`src/rtl/gpio_seq_pkg.sv`:
```
// gpio_seq_pkg: shared state encoding and PIO register map for the edge-ack sequencer
package gpio_seq_pkg;
  typedef enum logic [3:0] {
    INIT_MASK, INIT_OUT, IDLE, RD_EDGE, RD_EDGE_W, CLR_EDGE,
    RD_DATA, RD_DATA_W, ACK_SET, ACK_HOLD, ACK_CLR, CMD_WR
  } state_t;
  localparam logic [2:0] ADDR_DATA = 3'd0;
  localparam logic [2:0] ADDR_MASK = 3'd2;
  localparam logic [2:0] ADDR_EDGE = 3'd3;
  localparam logic [2:0] ADDR_SET  = 3'd4;
  localparam logic [2:0] ADDR_CLR  = 3'd5;
endpackage

```
`src/rtl/gpio_pulse_timer.sv`:
```
// gpio_pulse_timer: loadable down-counter that flags when it has reached zero
module gpio_pulse_timer #(
  parameter int W = 3
) (
  input  logic         clk,
  input  logic         reset,
  input  logic         load,
  input  logic         dec,
  input  logic [W-1:0] load_val,
  output logic         zero
);
  logic [W-1:0] cnt;
  always_ff @(posedge clk or posedge reset)
    if (reset) cnt <= '0;
    else cnt <= load ? load_val : (dec && cnt != '0) ? cnt - 1'b1 : cnt;
  assign zero = cnt == '0;
endmodule

```
`src/rtl/gpio_edge_ack_sequencer.sv`:
```
// gpio_edge_ack_sequencer: Avalon-MM master servicing PIO falling edges with a timed ack pulse
module gpio_edge_ack_sequencer
  import gpio_seq_pkg::*;
#(
  parameter int PULSE_CYCLES = 4,
  parameter int COUNT_W = 16
) (
  input  logic               clk,
  input  logic               reset,
  input  logic               pio_irq,
  output logic [2:0]         pio_address,
  output logic               pio_chipselect,
  output logic               pio_write_n,
  output logic [31:0]        pio_writedata,
  input  logic [31:0]        pio_readdata,
  input  logic               enable,
  input  logic               cmd_valid,
  input  logic               cmd_level,
  output logic               cmd_ready,
  output logic               event_valid,
  output logic               event_level,
  output logic [COUNT_W-1:0] event_count,
  output logic               spurious,
  output logic               busy
);
  localparam int TW = $clog2(PULSE_CYCLES + 1);
  state_t state, fsm_next, next;
  logic armed, hold_done, acc_cs, acc_wn;
  logic [2:0] acc_addr;
  logic [31:0] acc_data;
  logic unused_rd;
  assign unused_rd = ^pio_readdata[31:1];
  gpio_pulse_timer #(.W(TW)) u_timer (
    .clk      (clk),
    .reset    (reset),
    .load     (state == ACK_SET),
    .dec      (state == ACK_HOLD),
    .load_val (TW'(PULSE_CYCLES - 1)),
    .zero     (hold_done)
  );
  always_comb begin
    fsm_next = state;
    case (state)
      INIT_MASK: fsm_next = INIT_OUT;
      INIT_OUT:  fsm_next = IDLE;
      IDLE:      fsm_next = enable && pio_irq ? RD_EDGE : cmd_valid ? CMD_WR : IDLE;
      RD_EDGE:   fsm_next = RD_EDGE_W;
      RD_EDGE_W: fsm_next = pio_readdata[0] ? CLR_EDGE : IDLE;
      CLR_EDGE:  fsm_next = RD_DATA;
      RD_DATA:   fsm_next = RD_DATA_W;
      RD_DATA_W: fsm_next = ACK_SET;
      ACK_SET:   fsm_next = ACK_HOLD;
      ACK_HOLD:  fsm_next = hold_done ? ACK_CLR : ACK_HOLD;
      default:   fsm_next = IDLE;
    endcase
    next = armed ? fsm_next : INIT_MASK;
  end
  always_comb begin
    acc_cs = 1'b1;
    acc_wn = 1'b0;
    acc_addr = ADDR_DATA;
    acc_data = 32'd1;
    case (next)
      INIT_MASK: acc_addr = ADDR_MASK;
      INIT_OUT:  acc_data = 32'd0;
      RD_EDGE:   begin acc_wn = 1'b1; acc_addr = ADDR_EDGE; acc_data = 32'd0; end
      CLR_EDGE:  acc_addr = ADDR_EDGE;
      RD_DATA:   begin acc_wn = 1'b1; acc_data = 32'd0; end
      ACK_SET:   acc_addr = ADDR_SET;
      ACK_CLR:   acc_addr = ADDR_CLR;
      CMD_WR:    acc_addr = cmd_level ? ADDR_SET : ADDR_CLR;
      default:   begin acc_cs = 1'b0; acc_wn = 1'b1; acc_data = 32'd0; end
    endcase
  end
  always_ff @(posedge clk or posedge reset)
    if (reset) begin
      state <= INIT_MASK;
      armed <= 1'b0;
      pio_chipselect <= 1'b0;
      pio_write_n <= 1'b1;
      pio_address <= ADDR_DATA;
      pio_writedata <= 32'd0;
      cmd_ready <= 1'b0;
      event_valid <= 1'b0;
      event_level <= 1'b0;
      event_count <= '0;
      spurious <= 1'b0;
      busy <= 1'b1;
    end else begin
      state <= next;
      armed <= 1'b1;
      pio_chipselect <= acc_cs;
      pio_write_n <= acc_wn;
      pio_address <= acc_addr;
      pio_writedata <= acc_data;
      cmd_ready <= next == CMD_WR;
      event_valid <= next == ACK_CLR;
      event_level <= state == RD_DATA_W ? pio_readdata[0] : event_level;
      event_count <= event_count + COUNT_W'(next == ACK_CLR);
      spurious <= state == RD_EDGE_W && !pio_readdata[0];
      busy <= next != IDLE;
    end
endmodule

```
`config.mk`:
```
export PLATFORM = ihp-sg13g2
export DESIGN_NAME = gpio_edge_ack_sequencer
export DESIGN_NICKNAME = d
export VERILOG_FILES = /design/src/rtl/gpio_seq_pkg.sv /design/src/rtl/gpio_pulse_timer.sv /design/src/rtl/gpio_edge_ack_sequencer.sv
export SDC_FILE = /design/constraint.sdc
export NUM_CORES = 1
export LEC_CHECK = 0
export BUFFER_PORTS_ARGS = -buffer_cell sg13g2_buf_2
export CAP_MARGIN = 10
export CORE_MARGIN = 30
export CORE_UTILIZATION = 30
export CTS_BUF_LIST = sg13g2_buf_8
export CTS_CLUSTER_DIAMETER = 60
export CTS_CLUSTER_SIZE = 4
export DETAILED_ROUTE_END_ITERATION = 8
export SLEW_MARGIN = 40
export SYNTH_ARGS = -nofsm -noshare
export SYNTH_HDL_FRONTEND = slang
export SYNTH_SLANG_ARGS = --single-unit
```
`constraint.sdc`:
```
create_clock -name clk -period 1.4 [get_ports clk]
set_input_delay 0.21 -clock clk [delete_from_list [all_inputs] [get_ports clk]]
set_output_delay 0.21 -clock clk [all_outputs]
set_load 0.02 [all_outputs]
```
After elaboration in Yosys (flattened, before gate mapping)
Index checks and enable logic that the tools add are counted.
Widths: inputs -> output; s select.
{"block": "word_totals", "ff_bits": 66, "out_inout_bits": 58}
{"block": "classes", "addsub": 2, "n_eq_ne": 16, "mux": 13, "n_reduce_logical": 13}
{"cell": "$pmux 4 s9", "n": 1}
{"cell": "$eq 4x3->1 const B", "n": 6}
{"cell": "$eq 4x4->1 const B", "n": 5}
{"cell": "$add 16x1->16", "n": 1}
{"cell": "$pmux 3 s5", "n": 1}
{"cell": "$eq 4x2->1 const B", "n": 3}
{"cell": "$mux 4", "n": 3}
{"cell": "$mux 3", "n": 3}
{"cell": "$logic_not 4->1", "n": 2}
{"cell": "$reduce_or 8->1", "n": 1}
{"cell": "$reduce_or 6->1", "n": 1}
{"cell": "$reduce_or 5->1", "n": 1}
{"cell": "$eq 4x1->1 const B", "n": 1}
{"cell": "$mux 1", "n": 4}
{"cell": "$ne 4x2->1 const B", "n": 1}
{"cell": "$logic_and 1x1->1", "n": 3}
{"cell": "$logic_not 3->1", "n": 1}
{"cell": "$reduce_bool 3->1", "n": 1}
{"cell": "$sub 3x1->3 const B", "n": 1}
{"cell": "$mux 2", "n": 1}
{"cell": "$reduce_bool 2->1", "n": 1}
{"cell": "$reduce_or 2->1", "n": 1}
{"cell": "$logic_not 1->1", "n": 1}

Depth between registers and ports, before layout
Gate-level depths: netlist of the first run.
{"block": "depth", "word_depth": 7, "mapped_depth": 8, "mapped_depth_nobuf": 6}

Cells and area by module
From an unflattened synthesis of the first run, not the netlist that was laid out.
{"block": "unflattened", "cells_unflattened": 196, "hier_area_um2": 3309.4}
{"module": "gpio_edge_ack_sequencer", "n_inst": 1, "cells_each": 178, "area_each_um2": 3013.7, "seq_area_each_um2": 1567.6}
{"module": "gpio_pulse_timer", "n_inst": 1, "cells_each": 18, "area_each_um2": 295.7, "seq_area_each_um2": 147.0}

Worst setup path after synthesis of the first run
No wires, ideal clock.
{"block": "synth_timing", "path_kind": "register to register", "from": "register event_count[4]", "to": "register event_count[15]", "arrival_ns": 1.253, "slack_ns": 0.022, "path_stages_with_launch": 7, "n_path_buf": 0, "period_less_slack_ns": 1.378, "cell_sequence": "dfrbpq_1 nand4_1 nor2_1 nand3_1 or4_1 nor4_1 xor2_1"}
{"block": "synth_between", "elab_chain_len": 1}
{"element": "start, declared", "line": "gpio_edge_ack_sequencer.sv:22", "text": "output logic [COUNT_W-1:0] event_count,"}
{"element": "start signal, assigned", "line": "gpio_edge_ack_sequencer.sv:99", "text": "event_count <= event_count + COUNT_W'(next == ACK_CLR);"}
{"element": "$add 16x1->16", "line": "gpio_edge_ack_sequencer.sv:99"}
Every way passes these cells.
A chain may end at the register's enable or synchronous reset.

Final worst setup path of the first run
{"block": "layout_timing", "from": "register state[2]", "to": "register event_count[12]"}
{"block": "layout_between", "elab_chain_len": 5, "elab_cells_between_ends": 13, "classes_between": "1 x add/sub; 9 x eq/ne; 2 x mux; 1 x reduce/logical"}
{"element": "start, declared", "line": "gpio_edge_ack_sequencer.sv:27", "text": "state_t state, fsm_next, next;"}
{"element": "start signal, assigned", "line": "gpio_edge_ack_sequencer.sv:90", "text": "state <= next;"}
{"element": "$eq 4x4->1, or another cell as far along", "line": "gpio_edge_ack_sequencer.sv:43", "text": "case (state)"}
{"element": "$pmux 4 s9 *", "line": "gpio_edge_ack_sequencer.sv:43"}
{"element": "$mux 4 *", "line": "gpio_edge_ack_sequencer.sv:56", "text": "next = armed ? fsm_next : INIT_MASK;"}
{"element": "$eq 4x4->1 *", "line": "gpio_edge_ack_sequencer.sv:99"}
{"element": "$add 16x1->16 *", "line": "gpio_edge_ack_sequencer.sv:99"}
Every way passes the cells marked *; elsewhere a longest branch is shown, timed or not.

==> flow_summary.json, run 1 <==
{
  "n_fill_cell": 741,
  "drtAntennaViolNets": 0,
  "initial_core_util_pct": 30.3,
  "power_frac_seq_pct": 51.1,
  "combPwrFrac_pct": 25.5,
  "slew_headroom_pct": 89.7,
  "grt_start_max_net_pins": 9,
  "cts_root_buffer": "buf_8",
  "postCtsHoldBufs": 0,
  "worstPathArrival_ns": 1.34,
  "reg2regPathDepth": 7,
  "die_x_um": 167,
  "synthFlopType": "dfrbpq_1",
  "fmax_mhz": 771,
  "track_usage_pct": 3.35,
  "antenna_found_initial": 0,
  "vias": 1440,
  "p_int_mw": 2.39,
  "hold_depth": 2,
  "die_y_um": 167,
  "finalSetupTns_ns": 0,
  "cp-end-kind": "flop",
  "drv_fanout": 0,
  "grt_pass1_vias": 1454,
  "clk_latency_ns": 0.17,
  "grt_pass1_wl_um": 9920,
  "leakage_nw": 461,
  "pin_count": 96,
  "irDropWorstVdd_uv": 5350,
  "synth.cell_area_sq_um": 3410,
  "synthesis.instances": 200,
  "holdWs_ns": 0.261,
  "syn_to_final_growth_pct": 20.2,
  "crit_fanout": 8,
  "worst_slew_pin_slew_ns": 0.259,
  "first_iter_violations": 57,
  "drt-wirelength-per-cell_um": 25.3,
  "port_buffers": 33,
  "clock_path_buffers": 2,
  "cts_tree": "done",
  "setup_viol_count_final": 0,
  "drive_gt1_share_pct": 25.7,
  "critPathLaunchType": "flop",
  "cap_violations": 0,
  "clock_skew_ns": 0.00281,
  "dr.pass1.iters": 4,
  "r2r-start": "state[2]",
  "clkSinkCount": 35,
  "multi_input_area_sq_um": 1280,
  "ys_ff_latch": 35,
  "final.period_utilization_pct": 92.7,
  "status": "finished, final reports clean",
  "critPathKind": "reg2reg",
  "core_sq_um": 11200,
  "r2r-end": "event_count[12]",
  "clk_pin_slew_worst_paths_ns": 0.03,
  "yosysWarnings": 1,
  "drt_wl_total_um": 6810,
  "hold_class": "in2reg",
  "p_per_area_nw_per_um2": 795,
  "taps": 0,
  "crit_end": "event_count[12]",
  "clockPowerShare_pct": 23.3,
  "die_area_sq_um": 27700,
  "ys_seq_area_share_pct": 50.3,
  "num_antenna_cells": 0,
  "reg2reg_slack_ns": 0.10,
  "place.gp.congestion": 0.527,
  "p_sw_share_pct": 26.7,
  "cts_max_level": 3,
  "ys_types": 34,
  "via_per_inst": 5.35,
  "overflow": 0,
  "final-hold-violation-count": 0,
  "dpl.hpwl_um": 5480,
  "syn_area_per_cell_sq_um": 17.0,
  "critPathLaunch": "state[2]",
  "crit_required_ns": 1.44,
  "final_nets": 304,
  "regArea_sq_um": 1710,
  "rsz0062_at_grt": "false",
  "cts_buffers": 9,
  "drc": 0,
  "min_period_ns": 1.30,
  "slew_violations": 0,
  "placementRows": 28,
  "netSwitchingPower_mw": 0.870
}
-- registers in the layout, summed over array words and instances (netlist names), 3 cells and up --
signal and flops:
state 4, event_count 16, u_timer.cnt 3, pio_address 3
-- synth_stat cells (2+ instances only) --
| library cell | instances | area [sq um] |
|---|---|---|
| dfrbpq_1 | 35 | 1710 |
| nor3_2 | 4 | 65.3 |
| nor4_2 | 4 | 87.1 |
| nand3_1 | 6 | 54.4 |
| buf_1 | 32 | 232 |
| nor4_1 | 10 | 109 |
| and2_1 | 3 | 27.2 |
| buf_8 | 3 | 70.8 |
| mux2_1 | 2 | 36.3 |
| nor2_2 | 3 | 32.7 |
| nand2b_1 | 2 | 18.1 |
| a21oi_1 | 3 | 27.2 |
| a221oi_1 | 4 | 58.1 |
| nor2_1 | 8 | 58.1 |
| nand2_1 | 12 | 87.1 |
| o21ai_1 | 8 | 72.6 |
| xnor2_1 | 6 | 87.1 |
| nor3_1 | 6 | 54.4 |
| nor2b_1 | 5 | 45.4 |
| a22oi_1 | 3 | 32.5 |
| xor2_1 | 11 | 160 |
| inv_1 | 15 | 81.6 |
| nand4_1 | 3 | 32.7 |
| or2_1 | 2 | 18.1 |
-- power groups by stage --
stage | Combinational, mW | Sequential, mW | Clock [mW]
2_1_floorplan | 0.595 | 1.71 | 0
3_3_place_gp | 0.782 | 1.67 | 0
3_5_place_dp | 0.791 | 1.68 | 0
4_1_cts | 0.792 | 1.67 | 0.779
5_1_grt | 0.922 | 1.68 | 0.819
6_report | 0.832 | 1.67 | 0.760
-- critical path, stage by stage, from the launching register on --
cell and delay, ns:
dfrbpq_1 0.24, a21oi_1 0.13, nand4_1 0.19, nand2_1 0.09
nand2_2 0.08, buf_4 0.12, nor4_1 0.19, xor2_1 0.14
-- worst min path at each step --
stage,start,slack (ns),end
floorplan,u_timer.cnt[2],0.26,u_timer.cnt[2]
global placement,event_count[15],0.27,event_count[15]
detailed placement,event_count[15],0.27,event_count[15]
CTS,pio_readdata[0],0.25,event_level
global route,pio_readdata[0],0.25,event_level
finish,pio_readdata[0],0.26,event_level
-- what timing repair did --
item,4_1_cts,5_1_grt
gates resized for setup,0,7
setup endpoints to repair,0,13
setup buffers,0,7
hold endpoints to repair,0,0
-- layout by cell type, fill, tap and decap left out, drive strengths merged, types with 4 or more instances in the layout --
master	count
a21oi	4
a221oi	4
buf	71
dfrbpq	35
inv	21
nand2	13
nand3	6
nor2	11
nor2b	5
nor3	10
nor4	14
o21ai	8
tielo	31
xnor2	6
xor2	11
-- metal layers --
| metal | vias to the layer above | routed length, um | global-route usage [%] |
|---|---|---|---|
| Metal2 | 651 | 3260 | 7.66 |
| Metal5 | - | 0 | 0 |
| Metal1 | 773 | - | - |
| Metal4 | 0 | 94 | 0 |
| Metal3 | 16 | 3450 | 5.91 |
-- cell type report --
class	instances	share of cell area [%]
inverter	16	2.26
multi-input combinational	110	31.3
sequential	35	41.9
clock inverter	5	0.664
timing repair buffer	62	13.1
clock buffer	9	5.18
tie	32	5.67
-- cells by family after synthesis --
logic type	count (synthesis)	share of synthesized area, %
flip-flops	35	50.3
other	2	0.426
XOR/XNOR	17	7.24
multiplexers	2	1.06
buffers and inverters	53	13.2
AND/OR/NAND/NOR	71	21.4
AO/OA/AOI/OAI	20	6.39
-- per-stage QoR --
stage / area, sq um / worst slack [ns] / total power [mW] / cells / util [%]
2_1_floorplan: 3630 / 0.0221 / 2.31 / 230 / -
3_3_place_gp: 3740 / 0.0700 / 2.45 / 248 / 33.4
3_5_place_dp: 3740 / 0.0360 / 2.47 / 248 / 33.4
4_1_cts: 3980 / 0.0221 / 3.24 / 262 / 35.5
5_1_grt: 4100 / 0.0000928 / 3.42 / 269 / 36.5
6_report: 4100 / 0.102 / 3.26 / 269 / 36.5
Power figures use the tool's default switching activity.
==> run 2, diff against run 1 <==
--- a/config.mk
+++ b/config.mk
@@ -13,6 +13,8 @@
 export CTS_CLUSTER_DIAMETER = 60
 export CTS_CLUSTER_SIZE = 4
 export DETAILED_ROUTE_END_ITERATION = 8
+export GPL_TIMING_DRIVEN = 0
+export PLACE_DENSITY = 0.54
 export SLEW_MARGIN = 40
 export SYNTH_ARGS = -nofsm -noshare
 export SYNTH_HDL_FRONTEND = slang
==> run 2 against run 1 <==
Utilization grew 4.9 points; clock skew is essentially flat; routed wire length grew 16%; critical path type unchanged; critical endpoint is now event_count[7]; final cell count grew 17%; non-clock buffer count grew 45; sequential share of layout area shrank 4.9 points; clock-buffer cell count is the same; critical path depth grew 1.
==> flow_summary.json, run 2 (synthesis gave the netlist of run 1 again) <==
{
  "status": "finished, final reports clean",
  "wl_metal2_um": 4210,
  "worst_slew_pin_slew_ns": 0.249,
  "slew_violations": 0,
  "overflow": 0,
  "critPathLaunchType": "flop",
  "first_iter_violations": 44,
  "cts_buffers": 9,
  "irDropWorstVdd_uv": 5780,
  "wl_metal3_um": 3660,
  "power_frac_seq_pct": 47.0,
  "final.period_utilization_pct": 96.5,
  "crit_chain": "buf_16 -> or2_1 -> nor4_2 -> o21ai_1 -> buf_8 -> buf_16 -> nor4_2 -> xnor2_1",
  "clk_pin_slew_worst_paths_ns": 0.03,
  "initial_core_util_pct": 30.3,
  "place.gp.congestion": 0.529,
  "reg2reg_slack_ns": 0.05,
  "hp-start": "pio_readdata[0]",
  "r2r-start": "state[0]",
  "cts_root_buffer": "buf_8",
  "via_per_inst": 4.96,
  "die_x_um": 167,
  "largest-register": "event_count",
  "reg2regPathDepth": 8,
  "drv_fanout": 0,
  "track_usage_pct": 3.85,
  "finalWorstSetupSlack_ns": 0.0492,
  "clkSinkCount": 35,
  "drtAntennaViolNets": 0,
  "pin_count": 96,
  "cp-end-kind": "flop",
  "grt_start_max_net_pins": 9,
  "critPathKind": "reg2reg",
  "placementRows": 28,
  "drt_wl_total_um": 7900,
  "slew_headroom_pct": 90.1,
  "p_int_mw": 2.58,
  "drt-wirelength-per-cell_um": 25.2,
  "dr.pass1.iters": 4,
  "largest_reg_flops": 16,
  "cpPeakStageDelay_ns": 0.20,
  "top_regs": "event_count x16, state x4",
  "clock_skew_ns": 0.00314,
  "clockPowerShare_pct": 21.6,
  "grt_pass1_wl_um": 11600,
  "p_sw_share_pct": 27.0,
  "die_area_sq_um": 27700,
  "taps": 0,
  "cp_slowest_cell": "dfrbpq_2",
  "die_y_um": 167,
  "holdWs_ns": 0.265,
  "drive_gt1_share_pct": 27.1,
  "n_fill_cell": 723,
  "routed.top_layer": "Metal4",
  "metal4_length_um": 25,
  "min_to": "event_level",
  "final_cell_mix": "60 x buf_1, 39 x buf_2, 33 x dfrbpq_1, 31 x tielo, 20 x inv_1",
  "final_common_cell": "buf_1",
  "num_antenna_cells": 0,
  "crit_fanout": 7,
  "port_buffers": 33,
  "antenna_found_initial": 0,
  "clk_latency_ns": 0.17,
  "cts_tree": "done",
  "postCtsHoldBufs": 0,
  "leakage_nw": 431,
  "combPwrFrac_pct": 31.4,
  "clock_path_buffers": 2,
  "r2r-end": "event_count[7]",
  "hold_depth": 2,
  "netSwitchingPower_mw": 0.955,
  "setup_viol_count_final": 0,
  "grt_pass1_vias": 1650,
  "pre_cts_ws_ns": -0.551,
  "core_sq_um": 11200,
  "final-hold-violation-count": 0,
  "crit_required_ns": 1.44,
  "rsz0062_at_grt": "true",
  "cts_max_level": 3,
  "vias": 1557,
  "fmax_mhz": 740,
  "final_nets": 349,
  "hold_class": "in2reg",
  "drc": 0,
  "worstPathArrival_ns": 1.40,
  "cap_violations": 0,
  "p_per_area_nw_per_um2": 759,
  "dpl.hpwl_um": 5930,
  "min_period_ns": 1.35,
  "syn_to_final_growth_pct": 36.5
}
run 2: changes by cell type in the layout (fill, tap and decap cells not counted), moves of 2 or more:
cell      delta
buf_1       +39
buf_16       +3
buf_8        +4
dfrbpq_1     -2
dfrbpq_2     +2
nor4_1       -3
nor4_2       +3
run 2: per-stage QoR:
stage               cell area, sq um  TNS, ns  total power [mW]  util, %  cells
finish                          4650        0              3.53     41.4    314
global route                    4650   -0.167              3.70     41.4    314
CTS                             4500        0              3.51     40.0    305
detailed placement              4000    -7.46              2.57     35.7    274
global placement                3920    -1.92              2.53     35.0    263
floorplan                       3630        0              2.31        -    230
run 2: worst max-delay path by stage:
stage	start	endpoint	slack, ns	cells past startpoint
final	state[0]	event_count[7]	0.05	8
after global routing	state[0]	event_count[3]	-0.03	9
after CTS	state[1]	event_count[4]	0.008	10
after detailed placement	state[0]	event_count[4]	-0.55	9
after global placement	state[1]	event_count[4]	-0.17	7
after floorplan	event_count[4]	event_count[15]	0.02	6
run 2: power by group through the flow:
stage / Sequential (mW) / Combinational [mW] / Clock, mW
2_1_floorplan: 1.71 / 0.595 / 0
3_3_place_gp: 1.66 / 0.872 / 0
3_5_place_dp: 1.66 / 0.910 / 0
4_1_cts: 1.66 / 1.07 / 0.778
5_1_grt: 1.67 / 1.20 / 0.822
6_report: 1.66 / 1.11 / 0.763
run 2: routing by layer:
layer / vias up / GRT usage (%)
Metal1: 869 / -
Metal2: 680 / 9.48
Metal3: 8 / 6.27
Metal4: 0 / 0
Metal5: - / 0
run 2: area by class of cell:
cell class / instances / area (sq um) / area share [%]
clock buffer: 9 / 212 / 4.56
sequential: 35 / 1720 / 36.9
inverter: 16 / 92.5 / 1.99
clock inverter: 5 / 27.2 / 0.585
timing repair buffer: 73 / 753 / 16.2
tie: 32 / 232 / 4.99
buffer: 34 / 281 / 6.05
multi-input combinational: 110 / 1340 / 28.7
run 2: critical path, delay by kind of cell, from the launching register on:
kind | cells | cell delay, ns
buffers and inverters | 3 | 0.26
xor gates and xnor gates | 1 | 0.12
and+or+nand+nor | 3 | 0.47
DFF | 1 | 0.20
AOI/OAI and AO/OA | 1 | 0.16
run 2: timing repair:
| action | in CTS | in global routing |
|---|---|---|
| setup buffers | 19 | 11 |
| resized for setup | 22 | 14 |
| pin swaps | 12 | 14 |
| endpoints found under the hold margin | 0 | 0 |
| setup endpoints to repair | 25 | 22 |
==> run 3, diff against run 2 <==
==> constraint.sdc (replaced) <==
create_clock -name clk -period 1.3 [get_ports clk]
set_input_delay 0.195 -clock clk [delete_from_list [all_inputs] [get_ports clk]]
set_output_delay 0.195 -clock clk [all_outputs]
set_load 0.02 [all_outputs]
==> run 3 against run 2 <==
The run now ends with negative setup slack unresolved; register-to-register slack worse by 0.14 ns; flip-flop and latch count stayed put; critical endpoint is now event_count[5]; critical path type unchanged; utilization is 1.3 points higher; setup slack worse by 0.14 ns; clock power is 9.0% higher; routed wire length is 0.29% lower.
==> flow_summary.json, run 3 (synthesis gave the netlist of run 1 again) <==
{
  "final_cell_mix": "64 x buf_1, 41 x buf_2, 31 x tielo, 26 x dfrbpq_1, 22 x inv_1",
  "clk_latency_ns": 0.17,
  "die_y_um": 167,
  "drtAntennaViolNets": 0,
  "grt_pass1_vias": 1600,
  "taps": 0,
  "fin_area_sq_um": 4800,
  "die_area_sq_um": 27700,
  "num_antenna_cells": 0,
  "cts_tree": "done",
  "placementRows": 28,
  "top_regs": "event_count x16, state x4",
  "critPathKind": "reg2reg",
  "fin_cells": 326,
  "critPathLaunchType": "flop",
  "pre_cts_ws_ns": -0.640,
  "rsz0062_at_grt": "true",
  "track_usage_pct": 3.74,
  "slew_headroom_pct": 90.9,
  "dpl.hpwl_um": 5770,
  "initial_core_util_pct": 30.3,
  "cts_buffers": 9,
  "drt-wirelength-per-cell_um": 24.2,
  "status": "finished, violations left",
  "finalSetupTns_ns": -0.189,
  "power_frac_seq_pct": 45.8,
  "cts_max_level": 3,
  "overflow": 0,
  "slew_violations": 0,
  "cap_violations": 0,
  "clock_path_buffers": 2,
  "combPwrFrac_pct": 32.9,
  "p_per_area_nw_per_um2": 815,
  "place_area_sq_um": 4020,
  "leakage_nw": 426,
  "via_per_inst": 4.89,
  "port_buffers": 33,
  "drt_wl_total_um": 7880,
  "vias": 1593,
  "core_sq_um": 11200,
  "grt_start_max_net_pins": 9,
  "pin_count": 96,
  "clk_pin_slew_worst_paths_ns": 0.03,
  "cp-end-kind": "flop",
  "antenna_found_initial": 0,
  "violations": "negative setup slack",
  "largest-register": "event_count",
  "drive_gt1_share_pct": 31.0,
  "worst_slew_pin_slew_ns": 0.229,
  "clockPowerShare_pct": 21.3,
  "irDropWorstVdd_uv": 9870,
  "crit_fanout": 5,
  "p_sw_share_pct": 27.0,
  "final_common_cell": "buf_1",
  "place.gp.congestion": 0.522,
  "hold_class": "in2reg",
  "worstPathArrival_ns": 1.43,
  "clock_skew_ns": 0.00223,
  "final_nets": 359,
  "largest_reg_flops": 16,
  "holdWs_ns": 0.245,
  "syn_to_final_growth_pct": 40.8,
  "dr.pass1.iters": 4,
  "cts_root_buffer": "buf_8",
  "drv_fanout": 0,
  "die_x_um": 167,
  "fmax_mhz": 718,
  "p_int_mw": 2.86,
  "setup_viol_count_final": 6,
  "final-hold-violation-count": 0,
  "min_period_ns": 1.39,
  "clkSinkCount": 35,
  "final.period_utilization_pct": 107,
  "netSwitchingPower_mw": 1.05,
  "drc": 0,
  "crit_required_ns": 1.34,
  "post-place-cells": 274,
  "finalWorstSetupSlack_ns": -0.0931,
  "first_iter_violations": 84,
  "grt_pass1_wl_um": 11300
}
==> run 3: cell types whose count changed in the layout (fill, tap and decap cells not counted), sizes merged <==
cell / change
buf: +10
inv: +2
==> run 3: cell type report <==
type / instances / area, sq um
plain buffers: 34 / 281
inverters: 16 / 92.5
repair buffers: 83 / 855
tie cells: 32 / 232
clock inverters: 7 / 38.1
fillers: 711 / 6430
clock buffers: 9 / 212
multi-input cells: 110 / 1360
flip-flops and latches: 35 / 1730
==> run 3: worst max-delay path, cell delays in order, from the launching register on <==
cell and delay, ns:
dfrbpq_2 0.19, buf_8 0.08, buf_2 0.08, xnor2_1 0.10
a22oi_1 0.15, o21ai_1 0.15, buf_2 0.14, buf_1 0.08
nor4_2 0.15, xor2_1 0.15
==> run 3: per-stage QoR <==
step	total power, mW	utilization, %
final	3.91	42.7
after global routing	4.10	42.7
after CTS	3.79	40.9
after detailed placement	2.77	35.8
after global placement	2.73	35.1
after floorplan	2.49	-
==> run 3: worst paths after layout <==
kind	depth (start not counted)	to	from	slack, ns
min in group asynchronous	3	event_count[6]	reset	0.46
max in group asynchronous	4	pio_address[2]	reset	0.54
hold / removal	2	event_level	pio_readdata[0]	0.24
hold reg to reg	1	event_count[15]	event_count[15]	0.26
setup reg to reg	9	event_count[5]	state[0]	-0.09
setup / recovery	9	event_count[5]	state[0]	-0.09
==> run 3: power by group through the flow <==
stage	Clock (mW)	Sequential [mW]	Combinational [mW]
2_1_floorplan	0	1.85	0.642
3_3_place_gp	0	1.80	0.937
3_5_place_dp	0	1.80	0.975
4_1_cts	0.852	1.79	1.14
5_1_grt	0.895	1.81	1.40
6_report	0.832	1.79	1.29
==> run 3: what timing repair did <==
action                     CTS  global route
hold buffers                 0             0
setup buffers               23            17
gates resized for setup     30            21
pin swaps                   23            33
setup endpoints to repair   26            21
==> run 3: routing by layer <==
metal	track usage (%)	wire, um	vias up
Metal5	0	0	-
Metal4	0	97	0
Metal3	6.05	3570	22
Metal2	9.29	4210	682
Metal1	-	-	889
